$ cat config.mk
export PLATFORM = asap7
export DESIGN_NAME = iomem_arbiter
export DESIGN_NICKNAME = d
export VERILOG_FILES = /design/src/rtl/iomem_arbiter.sv
export SDC_FILE = /design/constraint.sdc
export NUM_CORES = 1
export LEC_CHECK = 0
export ABC_AREA = 1
export BUFFER_PORTS_ARGS = -buffer_cell BUFx2_ASAP7_75t_R
export CORE_UTILIZATION = 40
export CORNER = TC
export CTS_BUF_LIST = BUFx4_ASAP7_75t_R BUFx8_ASAP7_75t_R
export CTS_CLUSTER_SIZE = 25
export DETAILED_ROUTE_END_ITERATION = 7
export PLACE_DENSITY = 0.8
export SLEW_MARGIN = 20
export SYNTH_ARGS = -nofsm -noshare
export SYNTH_HDL_FRONTEND = slang
export SYNTH_SLANG_ARGS = --single-unit
$ cat constraint.sdc
# times in ps, capacitances in fF
create_clock -name clk_i -period 468 [get_ports clk_i]
set_clock_uncertainty 15 [all_clocks]
set_input_delay 140.4 -clock clk_i [delete_from_list [all_inputs] [get_ports clk_i]]
set_output_delay 140.4 -clock clk_i [all_outputs]
set_load 1 [all_outputs]
$ cat src/rtl/iomem_arbiter.sv
// iomem_arbiter: round-robin two-master arbiter for the shared iomem valid/ready bus.
// The granted request is latched and replayed downstream; a watchdog aborts a stuck access.
module iomem_arbiter #(
  parameter int ADDR_W         = 32,
  parameter int DATA_W         = 32,
  parameter int TIMEOUT_CYCLES = 64
) (
  input  logic                clk_i,
  input  logic                rst_ni,
  input  logic                m0_valid_i,
  input  logic [DATA_W/8-1:0] m0_wstrb_i,
  input  logic [ADDR_W-1:0]   m0_addr_i,
  input  logic [DATA_W-1:0]   m0_wdata_i,
  output logic                m0_ready_o,
  output logic [DATA_W-1:0]   m0_rdata_o,
  output logic                m0_err_o,
  input  logic                m1_valid_i,
  input  logic [DATA_W/8-1:0] m1_wstrb_i,
  input  logic [ADDR_W-1:0]   m1_addr_i,
  input  logic [DATA_W-1:0]   m1_wdata_i,
  output logic                m1_ready_o,
  output logic [DATA_W-1:0]   m1_rdata_o,
  output logic                m1_err_o,
  output logic                iomem_valid_o,
  output logic [DATA_W/8-1:0] iomem_wstrb_o,
  output logic [ADDR_W-1:0]   iomem_addr_o,
  output logic [DATA_W-1:0]   iomem_wdata_o,
  input  logic                iomem_ready_i,
  input  logic [DATA_W-1:0]   iomem_rdata_i
);
  localparam int CNT_W = $clog2(TIMEOUT_CYCLES);
  typedef enum logic [1:0] {IDLE, BUSY, DONE} state_t;
  state_t state, next_state;
  logic last_grant, grant, grant_next, tie, take, expire, finish;
  logic [CNT_W-1:0] cnt;
  logic [DATA_W/8-1:0] wstrb;
  logic [ADDR_W-1:0] addr;
  logic [DATA_W-1:0] wdata;
  // only a tie moves the round-robin pointer; a lone requester wins outright
  assign tie = m0_valid_i & m1_valid_i;
  assign grant_next = tie ? ~last_grant : ~m0_valid_i;
  assign take = state == IDLE && (m0_valid_i || m1_valid_i);
  assign expire = cnt == CNT_W'(TIMEOUT_CYCLES - 1);
  assign finish = state == BUSY && (iomem_ready_i || expire);
  always_ff @(posedge clk_i or negedge rst_ni) begin
    if (!rst_ni) state <= IDLE;
    else state <= next_state;
  end
  always_comb begin
    next_state = state == IDLE ? (take ? BUSY : IDLE) :
                 state == BUSY ? (finish ? DONE : BUSY) : IDLE;
  end
  always_ff @(posedge clk_i or negedge rst_ni) begin
    if (!rst_ni) begin
      last_grant <= 1'b1;
      grant      <= 1'b0;
      cnt        <= '0;
      wstrb      <= '0;
      addr       <= '0;
      wdata      <= '0;
    end else if (take) begin
      grant      <= grant_next;
      last_grant <= tie ? grant_next : last_grant;
      cnt        <= '0;
      wstrb      <= grant_next ? m1_wstrb_i : m0_wstrb_i;
      addr       <= grant_next ? m1_addr_i : m0_addr_i;
      wdata      <= grant_next ? m1_wdata_i : m0_wdata_i;
    end else if (state == BUSY && !finish) begin
      cnt <= cnt + 1'b1;
    end
  end
  always_comb begin
    iomem_valid_o = state == BUSY;
    iomem_wstrb_o = wstrb;
    iomem_addr_o  = addr;
    iomem_wdata_o = wdata;
    m0_ready_o    = finish && !grant;
    m1_ready_o    = finish && grant;
    m0_err_o      = m0_ready_o && !iomem_ready_i;
    m1_err_o      = m1_ready_o && !iomem_ready_i;
    m0_rdata_o    = m0_ready_o && iomem_ready_i ? iomem_rdata_i : '0;
    m1_rdata_o    = m1_ready_o && iomem_ready_i ? iomem_rdata_i : '0;
  end
  assert property (@(posedge clk_i) disable iff (!rst_ni) !(m0_ready_o && m1_ready_o));
  assert property (@(posedge clk_i) disable iff (!rst_ni)
    state == BUSY && !finish |=> $stable({iomem_wstrb_o, iomem_addr_o, iomem_wdata_o}));
endmodule
$ cat asap7_excerpts/config.mk
# Excerpt of asap7/config.mk
# A value set with ?= is a default, which the design's own settings replace.
export DONT_USE_CELLS          = *x1p*_ASAP7* *xp*_ASAP7*
export DONT_USE_CELLS          += SDF* ICG*
export IO_PLACER_H             ?= M4
export IO_PLACER_V             ?= M5
export MIN_ROUTING_LAYER       ?= M2
export MIN_CLK_ROUTING_LAYER   ?= M4
export MAX_ROUTING_LAYER       ?= M7
$ cat asap7_excerpts/tech.lef
# Excerpt of asap7/lef/asap7_tech_1x_201209.lef
LAYER M2
  TYPE ROUTING ;
  DIRECTION HORIZONTAL ;
  WIDTH 0.018 ;
  PITCH 0.045 0.036 ;
END M2
LAYER M3
  TYPE ROUTING ;
  DIRECTION VERTICAL ;
  PITCH 0.036 ;
  WIDTH 0.018 ;
END M3
LAYER M4
  TYPE ROUTING ;
  DIRECTION HORIZONTAL ;
  PITCH 0.048 ;
  WIDTH 0.024 ;
END M4
LAYER M5
  TYPE ROUTING ;
  DIRECTION VERTICAL ;
  PITCH 0.048 ;
  WIDTH 0.024 ;
END M5
LAYER M6
  TYPE ROUTING ;
  DIRECTION HORIZONTAL ;
  PITCH 0.064 ;
  WIDTH 0.032 ;
END M6
LAYER M7
  TYPE ROUTING ;
  DIRECTION VERTICAL ;
  PITCH 0.064 ;
  WIDTH 0.032 ;
  TYPE ROUTING ;
  DIRECTION VERTICAL ;
END M7
# Excerpt of asap7/lef/asap7sc7p5t_28_R_1x_220121a.lef
SITE asap7sc7p5t
  CLASS CORE ;
  SIZE 0.054 BY 0.270 ;
END asap7sc7p5t
$ cat asap7_excerpts/setRC.tcl
# Excerpt of asap7/setRC.tcl
# kohm/um and fF/um, for estimates until the routed wires are extracted.
set_layer_rc -layer M2 -resistance 4.62311E-02 -capacitance 1.84542E-01
set_layer_rc -layer M3 -resistance 3.63251E-02 -capacitance 1.53955E-01
set_layer_rc -layer M4 -resistance 2.03083E-02 -capacitance 1.89434E-01
set_layer_rc -layer M5 -resistance 1.93005E-02 -capacitance 1.71593E-01
set_layer_rc -layer M6 -resistance 1.18619E-02 -capacitance 1.76146E-01
set_layer_rc -layer M7 -resistance 1.25311E-02 -capacitance 1.47030E-01
set_wire_rc -signal -resistance 3.23151E-02 -capacitance 1.73323E-01
set_wire_rc -clock -resistance 5.13971E-02 -capacitance 1.44549E-01
$ cat asap7_excerpts/cells.lib
/* Excerpt of the cell library that the flow read, with its values unchanged. Cells: for some kinds
   of gate, the type with the most instances after synthesis of the first run. Some cells of the
   worst setup path after layout of the first run are included. Some of that path's arcs have their
   delay table, with only the index points near the path's slews and loads. Further tables are
   examples, with their first few index points only. All files have the units and conditions of the
   first. Everything else is left out. */
/* asap7/lib/NLDM/asap7sc7p5t_INVBUF_RVT_TT_nldm_220122.lib.gz */
library (asap7sc7p5t_INVBUF_RVT_TT_nldm_211120) {
  delay_model : table_lookup;
  capacitive_load_unit (1,ff);
  leakage_power_unit : "1pW";
  time_unit : "1ps";
  voltage_unit : "1V";
  nom_temperature : 25;
  nom_voltage : 0.7;
  operating_conditions (PVT_0P7V_25C) {
    process : 1;
    temperature : 25;
    voltage : 0.7;
  }
  lu_table_template (delay_template_7x7_x1) {
    variable_1 : input_net_transition;
    variable_2 : total_output_net_capacitance;
  }
  cell (BUFx10_ASAP7_75t_R) {
    area : 0.20412;
    pin (Y) {
      direction : output;
      function : "A";
      timing () {
        related_pin : "A";
        timing_sense : positive_unate;
        timing_type : combinational;
        cell_fall (delay_template_7x7_x1) {
          index_1 ("10, 20, 40");
          index_2 ("11.52, 23.04, 46.08, 92.16");
          values ( \
            "26.4885, 31.3623, 39.8417, 55.6574", \
            "30.1376, 35.0221, 43.5095, 59.3371", \
            "37.1681, 42.0433, 50.4936, 66.3514" \
          );
        }
      }
    }
    pin (A) {
      direction : input;
      capacitance : 1.20694;
    }
  }
  cell (INVx1_ASAP7_75t_R) {
    area : 0.04374;
    leakage_power () {
      value : 51.1588;
    }
    pin (Y) {
      direction : output;
      function : "!A";
      timing () {
        related_pin : "A";
        timing_sense : negative_unate;
        timing_type : combinational;
        cell_rise (delay_template_7x7_x1) {
          index_1 ("20, 40, 80");
          index_2 ("0.72, 1.44, 2.88");
          values ( \
            "11.5932, 15.2686, 21.1646", \
            "15.6899, 20.6986, 28.2361", \
            "21.0838, 28.1233, 38.7407" \
          );
        }
      }
    }
    pin (A) {
      direction : input;
      capacitance : 0.619928;
    }
  }
}
/* asap7/lib/NLDM/asap7sc7p5t_SEQ_RVT_TT_nldm_220123.lib */
library (asap7sc7p5t_SEQ_RVT_TT_nldm_220123) {
  lu_table_template (delay_template_7x7) {
    variable_1 : input_net_transition;
    variable_2 : total_output_net_capacitance;
  }
  power_lut_template (passive_power_template_7x1) {
    variable_1 : input_transition_time;
  }
  cell (DFFASRHQNx1_ASAP7_75t_R) {
    area : 0.37908;
    leakage_power () {
      value : 288.555;
    }
    pin (QN) {
      direction : output;
      function : "IQN";
      timing () {
        related_pin : "CLK";
        timing_sense : non_unate;
        timing_type : rising_edge;
        cell_fall (delay_template_7x7) {
          index_1 ("20, 40");
          index_2 ("1.44, 2.88");
          values ( \
            "63.2169, 72.3062", \
            "68.8819, 77.9739" \
          );
        }
      }
    }
    pin (CLK) {
      direction : input;
      capacitance : 0.462899;
      internal_power () {
        when : "(!D * !RESETN * !SETN * !QN)";
        rise_power (passive_power_template_7x1) {
          index_1 ("5, 10, 20");
          values ( \
            "0.267014, 0.264108, 0.259228" \
          );
        }
      }
    }
    pin (D) {
      direction : input;
      capacitance : 0.561679;
    }
    pin (RESETN) {
      direction : input;
      capacitance : 0.73979;
    }
    pin (SETN) {
      direction : input;
      capacitance : 1.07945;
    }
    ff (IQN,IQNN) {
      clear : "!SETN";
      clocked_on : "CLK";
      next_state : "!D";
      preset : "!RESETN";
    }
  }
}
/* asap7/lib/NLDM/asap7sc7p5t_SIMPLE_RVT_TT_nldm_211120.lib.gz */
library (asap7sc7p5t_SIMPLE_RVT_TT_nldm_211120) {
  lu_table_template (delay_template_7x7_x1) {
    variable_1 : input_net_transition;
    variable_2 : total_output_net_capacitance;
  }
  power_lut_template (power_template_7x7_x1) {
    variable_1 : input_transition_time;
    variable_2 : total_output_net_capacitance;
  }
  cell (AND2x4_ASAP7_75t_R) {
    area : 0.1458;
    pin (Y) {
      direction : output;
      function : "(A * B)";
      timing () {
        related_pin : "B";
        timing_sense : positive_unate;
        timing_type : combinational;
        cell_rise (delay_template_7x7_x1) {
          index_1 ("5, 10, 20");
          index_2 ("2.88, 5.76, 11.52");
          values ( \
            "18.6756, 22.2682, 28.5449", \
            "20.1789, 23.7591, 30.0405", \
            "23.3771, 26.9482, 33.2286" \
          );
        }
      }
    }
    pin (A) {
      direction : input;
      capacitance : 1.02282;
    }
    pin (B) {
      direction : input;
      capacitance : 0.986417;
    }
  }
  cell (NOR2x1_ASAP7_75t_R) {
    area : 0.08748;
    leakage_power () {
      value : 82.0628;
    }
    pin (Y) {
      direction : output;
      function : "(!A * !B)";
      timing () {
        related_pin : "B";
        timing_sense : negative_unate;
        timing_type : combinational;
        cell_rise (delay_template_7x7_x1) {
          index_1 ("20, 40, 80, 160");
          index_2 ("0.72, 1.44");
          values ( \
            "12.2779, 15.8252", \
            "15.6756, 20.4139", \
            "19.9003, 26.358", \
            "25.2662, 33.8815" \
          );
        }
      }
      internal_power () {
        related_pin : "B";
        rise_power (power_template_7x7_x1) {
          index_1 ("5, 10, 20");
          index_2 ("0.72, 1.44, 2.88");
          values ( \
            "0.228081, 0.232551, 0.235763", \
            "0.22085, 0.227728, 0.229636", \
            "0.215885, 0.21955, 0.223622" \
          );
        }
      }
    }
    pin (A) {
      direction : input;
      capacitance : 1.00136;
    }
    pin (B) {
      direction : input;
      capacitance : 1.01718;
    }
  }
  cell (OR3x1_ASAP7_75t_R) {
    area : 0.08748;
    pin (Y) {
      direction : output;
      function : "(A) + (B) + (C)";
      timing () {
        related_pin : "A";
        timing_sense : positive_unate;
        timing_type : combinational;
        cell_fall (delay_template_7x7_x1) {
          index_1 ("10, 20, 40");
          index_2 ("0.72, 1.44");
          values ( \
            "26.7856, 30.3813", \
            "29.6559, 33.2429", \
            "35.1281, 38.7962" \
          );
        }
      }
    }
    pin (A) {
      direction : input;
      capacitance : 0.591509;
    }
    pin (B) {
      direction : input;
      capacitance : 0.553062;
    }
    pin (C) {
      direction : input;
      capacitance : 0.553348;
    }
  }
}
# The excerpt's cells in the synthesized netlist of the first run
[synth_cell_usage]
columns = ["lib_cell", "count", "total_area_um2"]
rows = [
  ["INVx1", 180, 7.873],
  ["NOR2x1", 145, 12.685],
  ["DFFASRHQNx1", 78, 29.568],
  ["OR3x1", 2, 0.175],
  ["AND2x4", 1, 0.146],
  ["types not in the excerpt (17)", 209, 22.861],
  ["total", 615, 73.308],
]

# Cell delays on the worst setup path of the routed design of the first run
# Extracted parasitics: loads include the wires, and delays are computed at the effective capacitance, not at the whole load.
[layout_launch]
path_kind = "flip-flop to output port"
launch_clock_arrival_ps = 64.9
[layout_arcs]
columns = ["lib_cell", "pins", "edges", "input_wire_delay_ps", "input_transition_ps", "load_cap_fF", "arc_delay_ps", "t_out_ps"]
rows = [
  ["DFFASRHQNx1", "CLK->QN", "rise->fall", 0.0, 26.9, 1.72, 66.9, 131.8],
  ["INVx1", "A->Y", "fall->rise", 0.1, 30.0, 1.06, 15.7, 147.6],
  ["AND2x4", "B->Y", "rise->rise", 0.1, 17.5, 5.09, 25.1, 172.7],
  ["INVx2", "A->Y", "rise->fall", 0.6, 17.4, 3.61, 13.3, 186.6],
  ["OR3x1", "A->Y", "fall->fall", 0.3, 16.3, 1.24, 31.1, 218.0],
  ["BUFx10", "A->Y", "fall->fall", 0.0, 16.0, 35.93, 34.6, 252.6],
  ["NOR2x1", "B->Y", "fall->rise", 6.2, 41.6, 0.95, 17.3, 276.2],
  ["BUFx2", "A->Y", "rise->rise", 0.1, 20.8, 1.19, 21.8, 298.1],
]
[layout_capture]
arrival_ps = 298.2
required_ps = 312.6
setup_slack_ps = 14.4

==> metrics.txt, run 1 <==
synthesized cell area=73.3 um^2; routed vias=6,357; clk root buf=BUFx4; Yosys warnings=1; area of the core=179 um^2; required time of the critical path=313 ps; Internal=668 uW; M2 wire length=637 um; CP max FO=32; DRT antenna net count=0; Design Power=1150 uW; Switching Fraction=0.420; IO buf count=309; Fmax achieved=2.20 GHz; Simple-Gate Fraction of Synth Area=0.207; max-slew violation count=0; Synth Area per Inst=0.119 um^2; n_diodes=0; Area growth syn-to-layout=40.5%; largest family of logic cells by synthesized area=compound AO/OA/AOI/OAI gates; Slowest Stage Delay on Critical Path=67 ps; post-layout minimum cycle time=454 ps; Comb pwr share=0.533; Final WS setup=14.4 ps; Leak Pwr=0.0705 uW; Die W=15.5 um; dpl ws=32.8 ps; area share of fa/ha/maj cells after synthesis=0; # IOs=310; FF+latch count, synth=78; Crit Path Category=register to output pin; Setup crit start kind=register; Rel. slew slack=0.395; Final setup viols=0; status=complete, no violations; pwr dens=11,200 nW/um^2; Max-cap violations=0; Sequential Power Share=0.359; Critical Path AT=298 ps; row count=49; DRC viols=0; CTS tree=done; sequential cell area fraction in the yosys report=0.403; die footprint=241 um^2; Clock Path Buffers=2; Max H-tree Level=3; number of CTS-inserted buffers=9; Peak VDD IR=4.15 mV; CP Capture Type=output pin; Routed WL per cell=1.75 um; post-synthesis compound-gate area fraction=0.236; Total GRT Usage=0.0943; Least-Margin Pin Slew=194 ps; grt total ovfl=0; Final TNS setup=0 ps; XOR/XNOR Fraction of Synth Area=0.00438; CP max-delay cell=DFFASRHQNx1; RSZ-0062 raised after global routing=no; maximum number of pins on one net before global-route repair=75; drt pass-1 iters=4; Total Wirelength=1.91 mm; Worst Hold Class=register to register; Die H=15.5 um; vias in the first global route=5,976; clock share of power=0.108; part of the cycle the worst path needs=0.969; starting density of the core=0.410; Final GP Congestion=0.582; worst-path cell chain=INVx1 -> AND2x4 -> INVx2 -> OR3x1 -> BUFx10 -> NOR2x1 -> BUFx2; Mapped Cells=615; clock slew at reported path FFs=28 ps; share of cells above drive strength 1=0.354; CTS sink cnt=78; M3 WL post-DR=784 um; M4 wire length=297 um; Final Hold Viols=0; net count reported at finish=1,161; first-pass GRT wire length=2.97 mm; Netlist cell types=22; clock latency at the later pin of the worst-skew pair=65 ps; vias per cell=5.83; net load switching power=485 uW; # hold bufs at CTS=0; 1st-iter DRT viols=125; DP HPWL=1.50 mm
==> critical path: cells and delay by family, from the launching register on <==
family / cells / cell delay (ps)
buffers and inverters: 4 / 85
AND/OR/NAND/NOR: 3 / 74
flip-flops: 1 / 67
==> final cells by class <==
| cell class | instances | area (um^2) |
|---|---|---|
| Fill cell | 1013 | 75.6 |
| Multi-Input combinational cell | 318 | 32.8 |
| Sequential cell | 78 | 29.6 |
| Timing Repair Buffer | 323 | 24.4 |
| Inverter | 180 | 7.90 |
| Tie cell | 78 | 3.41 |
| Tap cell | 98 | 2.86 |
| Clock inverter | 7 | 1.11 |
| Clock buffer | 9 | 0.919 |
==> flip-flops by register name (all words and copies together) (netlist names) <==
| register | cells |
|---|---|
| iomem_wstrb_o | 4 |
| iomem_wdata_o | 32 |
| last_grant | 1 |
| iomem_addr_o | 32 |
| grant | 1 |
| state | 2 |
| cnt | 6 |
==> final timing paths <==
kind,from,end,slack [ps],depth (start not counted)
setup / recovery,state[0]$_DFF_PN0_,m1_rdata_o[2],14,7
hold / removal,iomem_wdata_o[11]$_DFFE_PN0P_,iomem_wdata_o[11]$_DFFE_PN0P_,41,1
setup reg to reg,state[1]$_DFF_PN0_,iomem_addr_o[7]$_DFFE_PN0P_,178,6
hold reg to reg,iomem_wdata_o[11]$_DFFE_PN0P_,iomem_wdata_o[11]$_DFFE_PN0P_,41,1
max in group asynchronous,rst_ni,last_grant$_DFFE_PN1P_,283,2
min in group asynchronous,rst_ni,iomem_wdata_o[0]$_DFFE_PN0P_,63,1
==> metal layers <==
| layer | up-vias | part of all wire | GRT usage |
|---|---|---|---|
| M3 | 476 | 0.41 | 0.163 |
| M4 | 174 | 0.16 | 0.0567 |
| M6 | 0 | 0 | 0 |
| M2 | 3183 | 0.33 | 0.196 |
| M7 | - | 0 | 0 |
| M1 | 2524 | - | - |
| M5 | 0 | 0.097 | 0.0559 |
==> layout by cell type (no fill, tap or decap), drive strengths merged <==
cell and instances:
AND3 3, XNOR2 1, XOR2 1, NAND3 4
AO21 71, AND2 5, TIEHI 78, NOR3 1
AOI21 5, OAI21 5, NOR2 146, BUF 332
INV 185, DFFASRHQN 78, OAI22 68, CKINVDC 2
NAND2 6, OR3 2
==> synth_stat cells, drive strengths merged <==
master,n,area share
INV,180,0.11
XNOR2,1,0.0022
AO21,71,0.085
BUF,38,0.042
NOR3,1,0.0022
AOI21,5,0.0080
OAI22,68,0.14
XOR2,1,0.0022
AND3,3,0.0036
OR3,2,0.0024
DFFASRHQN,78,0.40
OAI21,5,0.0080
AND2,5,0.0068
NAND2,6,0.0080
TIEHI,1,0.00060
NOR2,146,0.18
NAND3,4,0.0088
==> logic make-up (layout without fill, tap and decap cells) <==
| logic type | after synthesis | count (layout) |
|---|---|---|
| and+or+nand+nor | 167 | 167 |
| other | 1 | 78 |
| DFF | 78 | 78 |
| buffers and inverters | 218 | 519 |
| AOI/OAI and AO/OA | 149 | 149 |
| xor gates and xnor gates | 2 | 2 |
==> stage by stage <==
stage | instances | util | hold WS (ps) | cell area (um^2)
after floorplan | 692 | - | 40.8 | 76.7
after global placement | 1072 | 0.562 | 42.0 | 100
after detailed placement | 1072 | 0.562 | 42.1 | 100
after CTS | 1088 | 0.574 | 41.1 | 102
after global routing | 1091 | 0.577 | 42.2 | 103
final | 1091 | 0.577 | 40.6 | 103
==> power groups by stage <==
stage	Combinational (uW)	Sequential (uW)	Clock [uW]
2_1_floorplan	427	409	0
3_3_place_gp	606	418	0
3_5_place_dp	612	418	0
4_1_cts	612	413	128
5_1_grt	647	420	133
6_report	614	414	124
==> timing repair <==
| item | in CTS | in global routing |
|---|---|---|
| setup endpoints to repair | 0 | 66 |
| gates resized for setup | 0 | 9 |
| setup buffers | 0 | 2 |
| hold endpoints to repair | 0 | 0 |
Note: power is estimated with default switching activity, not from simulation.
==> run 2: changes to the inputs <==
BUFFER_PORTS_ARGS = default   (was -buffer_cell BUFx2_ASAP7_75t_R)
DONT_BUFFER_PORTS = 1   (was default)
PLACE_DENSITY = 0.67   (was 0.8)
clock period = 372 ps   (was 468 ps; I/O delays follow)
==> metrics.txt, run 2 (same netlist as run 1, synthesis figures left out) <==
CP Capture Type=output pin; violated checks=negative setup slack; IO buf count=0; commonest non-fill, non-tap cells in the layout=INVx1, NOR2x1, DFFASRHQNx1, TIEHIx1, AO21x1; required time of the critical path=245 ps; Final Hold Viols=0; crit path launch=state[0]$_DFF_PN0_; number of CTS-inserted buffers=9; multi-input logic area=34.0 um^2; Critical Path AT=273 ps; share of cells above drive strength 1=0.124; Setup crit start kind=register; Crit Path Category=register to output pin; pwr dens=15,600 nW/um^2; Max H-tree Level=3; commonest non-fill, non-tap cell in the layout=INVx1; Final setup viols=66; clk root buf=BUFx4; CTS tree=done; Fillers=906; post-layout minimum cycle time=399 ps; DRT antenna net count=0; Max-cap violations=0; routed vias=5,365; DP HPWL=1.41 mm; clock share of power=0.106; Final TNS setup=-1597 ps; Peak VDD IR=4.27 mV; n_diodes=0; Leak Pwr=0.0507 uW; CTS sink cnt=78; area of the core=179 um^2; Final WS setup=-27.2 ps; Internal=729 uW; RSZ-0062 raised after global routing=yes; Total GRT Usage=0.0865; Area growth syn-to-layout=13.6%; first-pass GRT wire length=2.68 mm; CP max FO=16; Rel. slew slack=0.494; Least-Margin Pin Slew=162 ps; part of the cycle the worst path needs=1.07; Register Area=29.6 um^2; Clock Path Buffers=2; Die W=15.5 um; critical register-to-register path startpoint=state[0]$_DFF_PN0_; grt total ovfl=0; Routed WL per cell=2.24 um; starting density of the core=0.410; vias per cell=6.66; clock slew at reported path FFs=25 ps; Total Wirelength=1.81 mm; status=finished, violations left; # IOs=310; clock latency at the later pin of the worst-skew pair=63 ps; Sequential Power Share=0.401; Switching Fraction=0.438; 1st-iter DRT viols=106; net count reported at finish=876; DRC viols=0; Final GP Congestion=0.558; drt pass-1 iters=4; maximum number of pins on one net before global-route repair=79; net load switching power=569 uW; Worst Hold Class=input pin to asynchronous set/reset pin; Final Instance Area=83.3 um^2; row count=49; Post-DP Area=78.7 um^2; Die H=15.5 um; max-slew violation count=0; Comb pwr share=0.493; dpl ws=22.9 ps; die footprint=241 um^2; Fmax achieved=2.51 GHz; vias in the first global route=5,286
[run 2: final cells by class]
| type | count | area share |
|---|---|---|
| multi-input cells | 318 | 0.409 |
| inverters | 180 | 0.0952 |
| well taps | 98 | 0.0343 |
| clock inverters | 6 | 0.00560 |
| clock buffers | 9 | 0.0110 |
| flip-flops and latches | 78 | 0.355 |
| repair buffers | 38 | 0.0494 |
| tie cells | 78 | 0.0410 |
[run 2: final timing paths]
| check | cells past startpoint | end | slack, ps |
|---|---|---|---|
| min in group clk_i | 2 | iomem_wstrb_o[1]$_DFFE_PN0P_ | 30 |
| max reg2reg | 9 | cnt[3]$_DFFE_PN0P_ | 71 |
| max | 6 | m1_rdata_o[29] | -27 |
| min | 0 | iomem_wdata_o[4]$_DFFE_PN0P_ | 8 |
| max in group asynchronous | 1 | iomem_addr_o[25]$_DFFE_PN0P_ | 292 |
| min reg2reg | 1 | iomem_wdata_o[4]$_DFFE_PN0P_ | 42 |
[run 2: metal layers]
layer  GRT usage  wire, um
M7             0         0
M2         0.165       577
M4        0.0412       246
M3         0.168       816
M6             0         0
M5        0.0531       167
[run 2: critical path: stages, from the launching register on]
cell and delay [ps]:
DFFASRHQNx1 64, INVx1 15, AND2x4 28, INVx4 9
OR3x2 42, BUFx6f 31, NOR2x1 18
[run 2: power groups by stage]
stage | sequential (uW) | clock, uW | combinational, uW
after floorplan | 515 | 0 | 537
after global placement | 528 | 0 | 584
after detailed placement | 529 | 0 | 597
after CTS | 520 | 143 | 628
after global routing | 527 | 149 | 670
final | 520 | 138 | 640
[run 2: stage by stage]
stage / util / total power (uW) / cells / hold WS, ps
after global routing: 0.466 / 1350 / 805 / 1.33
final: 0.466 / 1300 / 805 / 8.36
after detailed placement: 0.440 / 1130 / 772 / 42.5
after global placement: 0.440 / 1110 / 772 / 42.3
after floorplan: - / 1050 / 692 / 40.8
after CTS: 0.459 / 1290 / 799 / 1.78
[run 2: what timing repair did]
| action | 4_1_cts | 5_1_grt |
|---|---|---|
| hold buffers | 0 | 2 |
| endpoints found under the setup margin | 68 | 67 |
| pin swaps | 7 | 1 |
| setup buffers | 8 | 3 |
| endpoints found under the hold margin | 0 | 7 |
| resized for setup | 26 | 17 |
| cloned | 4 | 1 |
==> run 3: changes to the inputs <==
CTS_CLUSTER_SIZE = 40   (was 25)
PLACE_DENSITY = 0.64   (was 0.67)
SKIP_CTS_REPAIR_TIMING = 1   (was default)
==> metrics.txt, run 3 (same netlist as run 1, synthesis figures left out) <==
Fmax achieved=2.48 GHz; Die H=15.5 um; Max H-tree Level=3; Register-to-Register Path Depth=4; IO buf count=0; Peak VDD IR=3.50 mV; number of CTS-inserted buffers=9; Final GP Congestion=0.553; Final setup viols=66; R2R setup slack=78 ps; pwr dens=15,800 nW/um^2; starting density of the core=0.410; clock slew at reported path FFs=25 ps; 1st-iter DRT viols=95; Critical Path AT=277 ps; CTS sink cnt=78; critical register-to-register path startpoint=state[1]$_DFF_PN0_; vias in the first global route=5,056; worst r2r dst=iomem_wdata_o[14]$_DFFE_PN0P_; maximum number of pins on one net before global-route repair=79; DRT antenna net count=0; clock latency at the later pin of the worst-skew pair=63 ps; status=finished, violations left; Die W=15.5 um; Total GRT Usage=0.0828; Final Hold Viols=0; worst hold margin=7.24 ps; fin util=0.456; DRC viols=0; row count=49; share of cells above drive strength 1=0.0851; CP max-delay cell=DFFASRHQNx1; Area growth syn-to-layout=11.0%; worst-path cell chain=INVx1 -> AND2x4 -> INVx4 -> OR3x2 -> BUFx6f -> NOR2x1; DP HPWL=1.35 mm; Max-cap violations=0; Routed WL per cell=2.21 um; Final WS setup=-31.2 ps; commonest non-fill, non-tap cell in the layout=INVx1; net count reported at finish=861; Fillers=912; commonest non-fill, non-tap cells in the layout=INVx1, NOR2x1, DFFASRHQNx1, TIEHIx1, AO21x1; Leak Pwr=0.0476 uW; CTS tree=done; Setup crit start kind=register; Rel. slew slack=0.338; CP max FO=16; post-layout minimum cycle time=403 ps; Slowest Stage Delay on Critical Path=66 ps; clk root buf=BUFx4; Crit Path Category=register to output pin; required time of the critical path=245 ps; area of the core=179 um^2; Least-Margin Pin Slew=212 ps; grt total ovfl=0; drt pass-1 iters=2; routed vias=5,340; max-slew violation count=0; RSZ-0062 raised after global routing=yes; violated checks=negative setup slack; part of the cycle the worst path needs=1.08; n_diodes=0; # IOs=310; Clock Path Buffers=2; die footprint=241 um^2; CP Capture Type=output pin; Total Wirelength=1.75 mm; Worst Hold Class=input pin to asynchronous set/reset pin; first-pass GRT wire length=2.60 mm; vias per cell=6.75
## run 3: cell types whose count changed in the layout (fill, tap and decap cells not counted), sizes merged
cell     before  now
BUF          47   33
INV         186  185
CKINVDC       0    1
## run 3: how the worst max path moves through the flow
stage | startpoint | to | slack (ps) | cells after the start
2_1_floorplan | iomem_ready_i | m1_rdata_o[10] | 18 | 5
3_3_place_gp | iomem_ready_i | m0_rdata_o[24] | 17 | 4
3_5_place_dp | iomem_ready_i | m1_rdata_o[25] | 14 | 4
4_1_cts | state[0]$_DFF_PN0_ | m0_rdata_o[26] | -49 | 6
5_1_grt | state[0]$_DFF_PN0_ | m1_rdata_o[12] | -40 | 6
6_report | state[0]$_DFF_PN0_ | m1_rdata_o[22] | -31 | 6
## run 3: cell type report
cell class | count | area [um^2] | share of cell area
clock buffers | 10 | 1.02 | 0.0125
clock inverters | 6 | 0.773 | 0.00949
inverters | 180 | 7.93 | 0.0975
multi-input cells | 318 | 33.2 | 0.408
flip-flops and latches | 78 | 29.6 | 0.363
well taps | 98 | 2.86 | 0.0351
tie cells | 78 | 3.41 | 0.0419
repair buffers | 23 | 2.62 | 0.0322
## run 3: worst max-delay path, delay by kind of cell (launching register included)
| family | cells | cell delay [ps] |
|---|---|---|
| buffers and inverters | 3 | 58 |
| and+or+nand+nor | 3 | 86 |
| DFF | 1 | 66 |
## run 3: metrics by stage
step | setup slack [ps] | instance area [um^2] | instances | power [uW] | setup TNS, ps
6_report | -31.2 | 81.4 | 791 | 1280 | -1776
4_1_cts | -48.8 | 79.8 | 781 | 1270 | -3028
3_3_place_gp | 16.7 | 78.0 | 765 | 1110 | 0
2_1_floorplan | 17.9 | 76.7 | 692 | 1050 | 0
3_5_place_dp | 13.8 | 78.0 | 765 | 1120 | 0
5_1_grt | -40.1 | 81.4 | 791 | 1340 | -2394
## run 3: power by group
group | switching (uW) | internal [uW] | leakage, uW
combinational | 371 | 241 | 0.0323
sequential | 97.0 | 424 | 0.0135
clock | 94.9 | 57.3 | 0.00186
total | 563 | 722 | 0.0476
## run 3: layer usage
metal	global-route usage	wire length, um
M2	0.179	582
M7	0	0
M3	0.145	768
M6	0	0
M5	0.0512	162
M4	0.0373	237
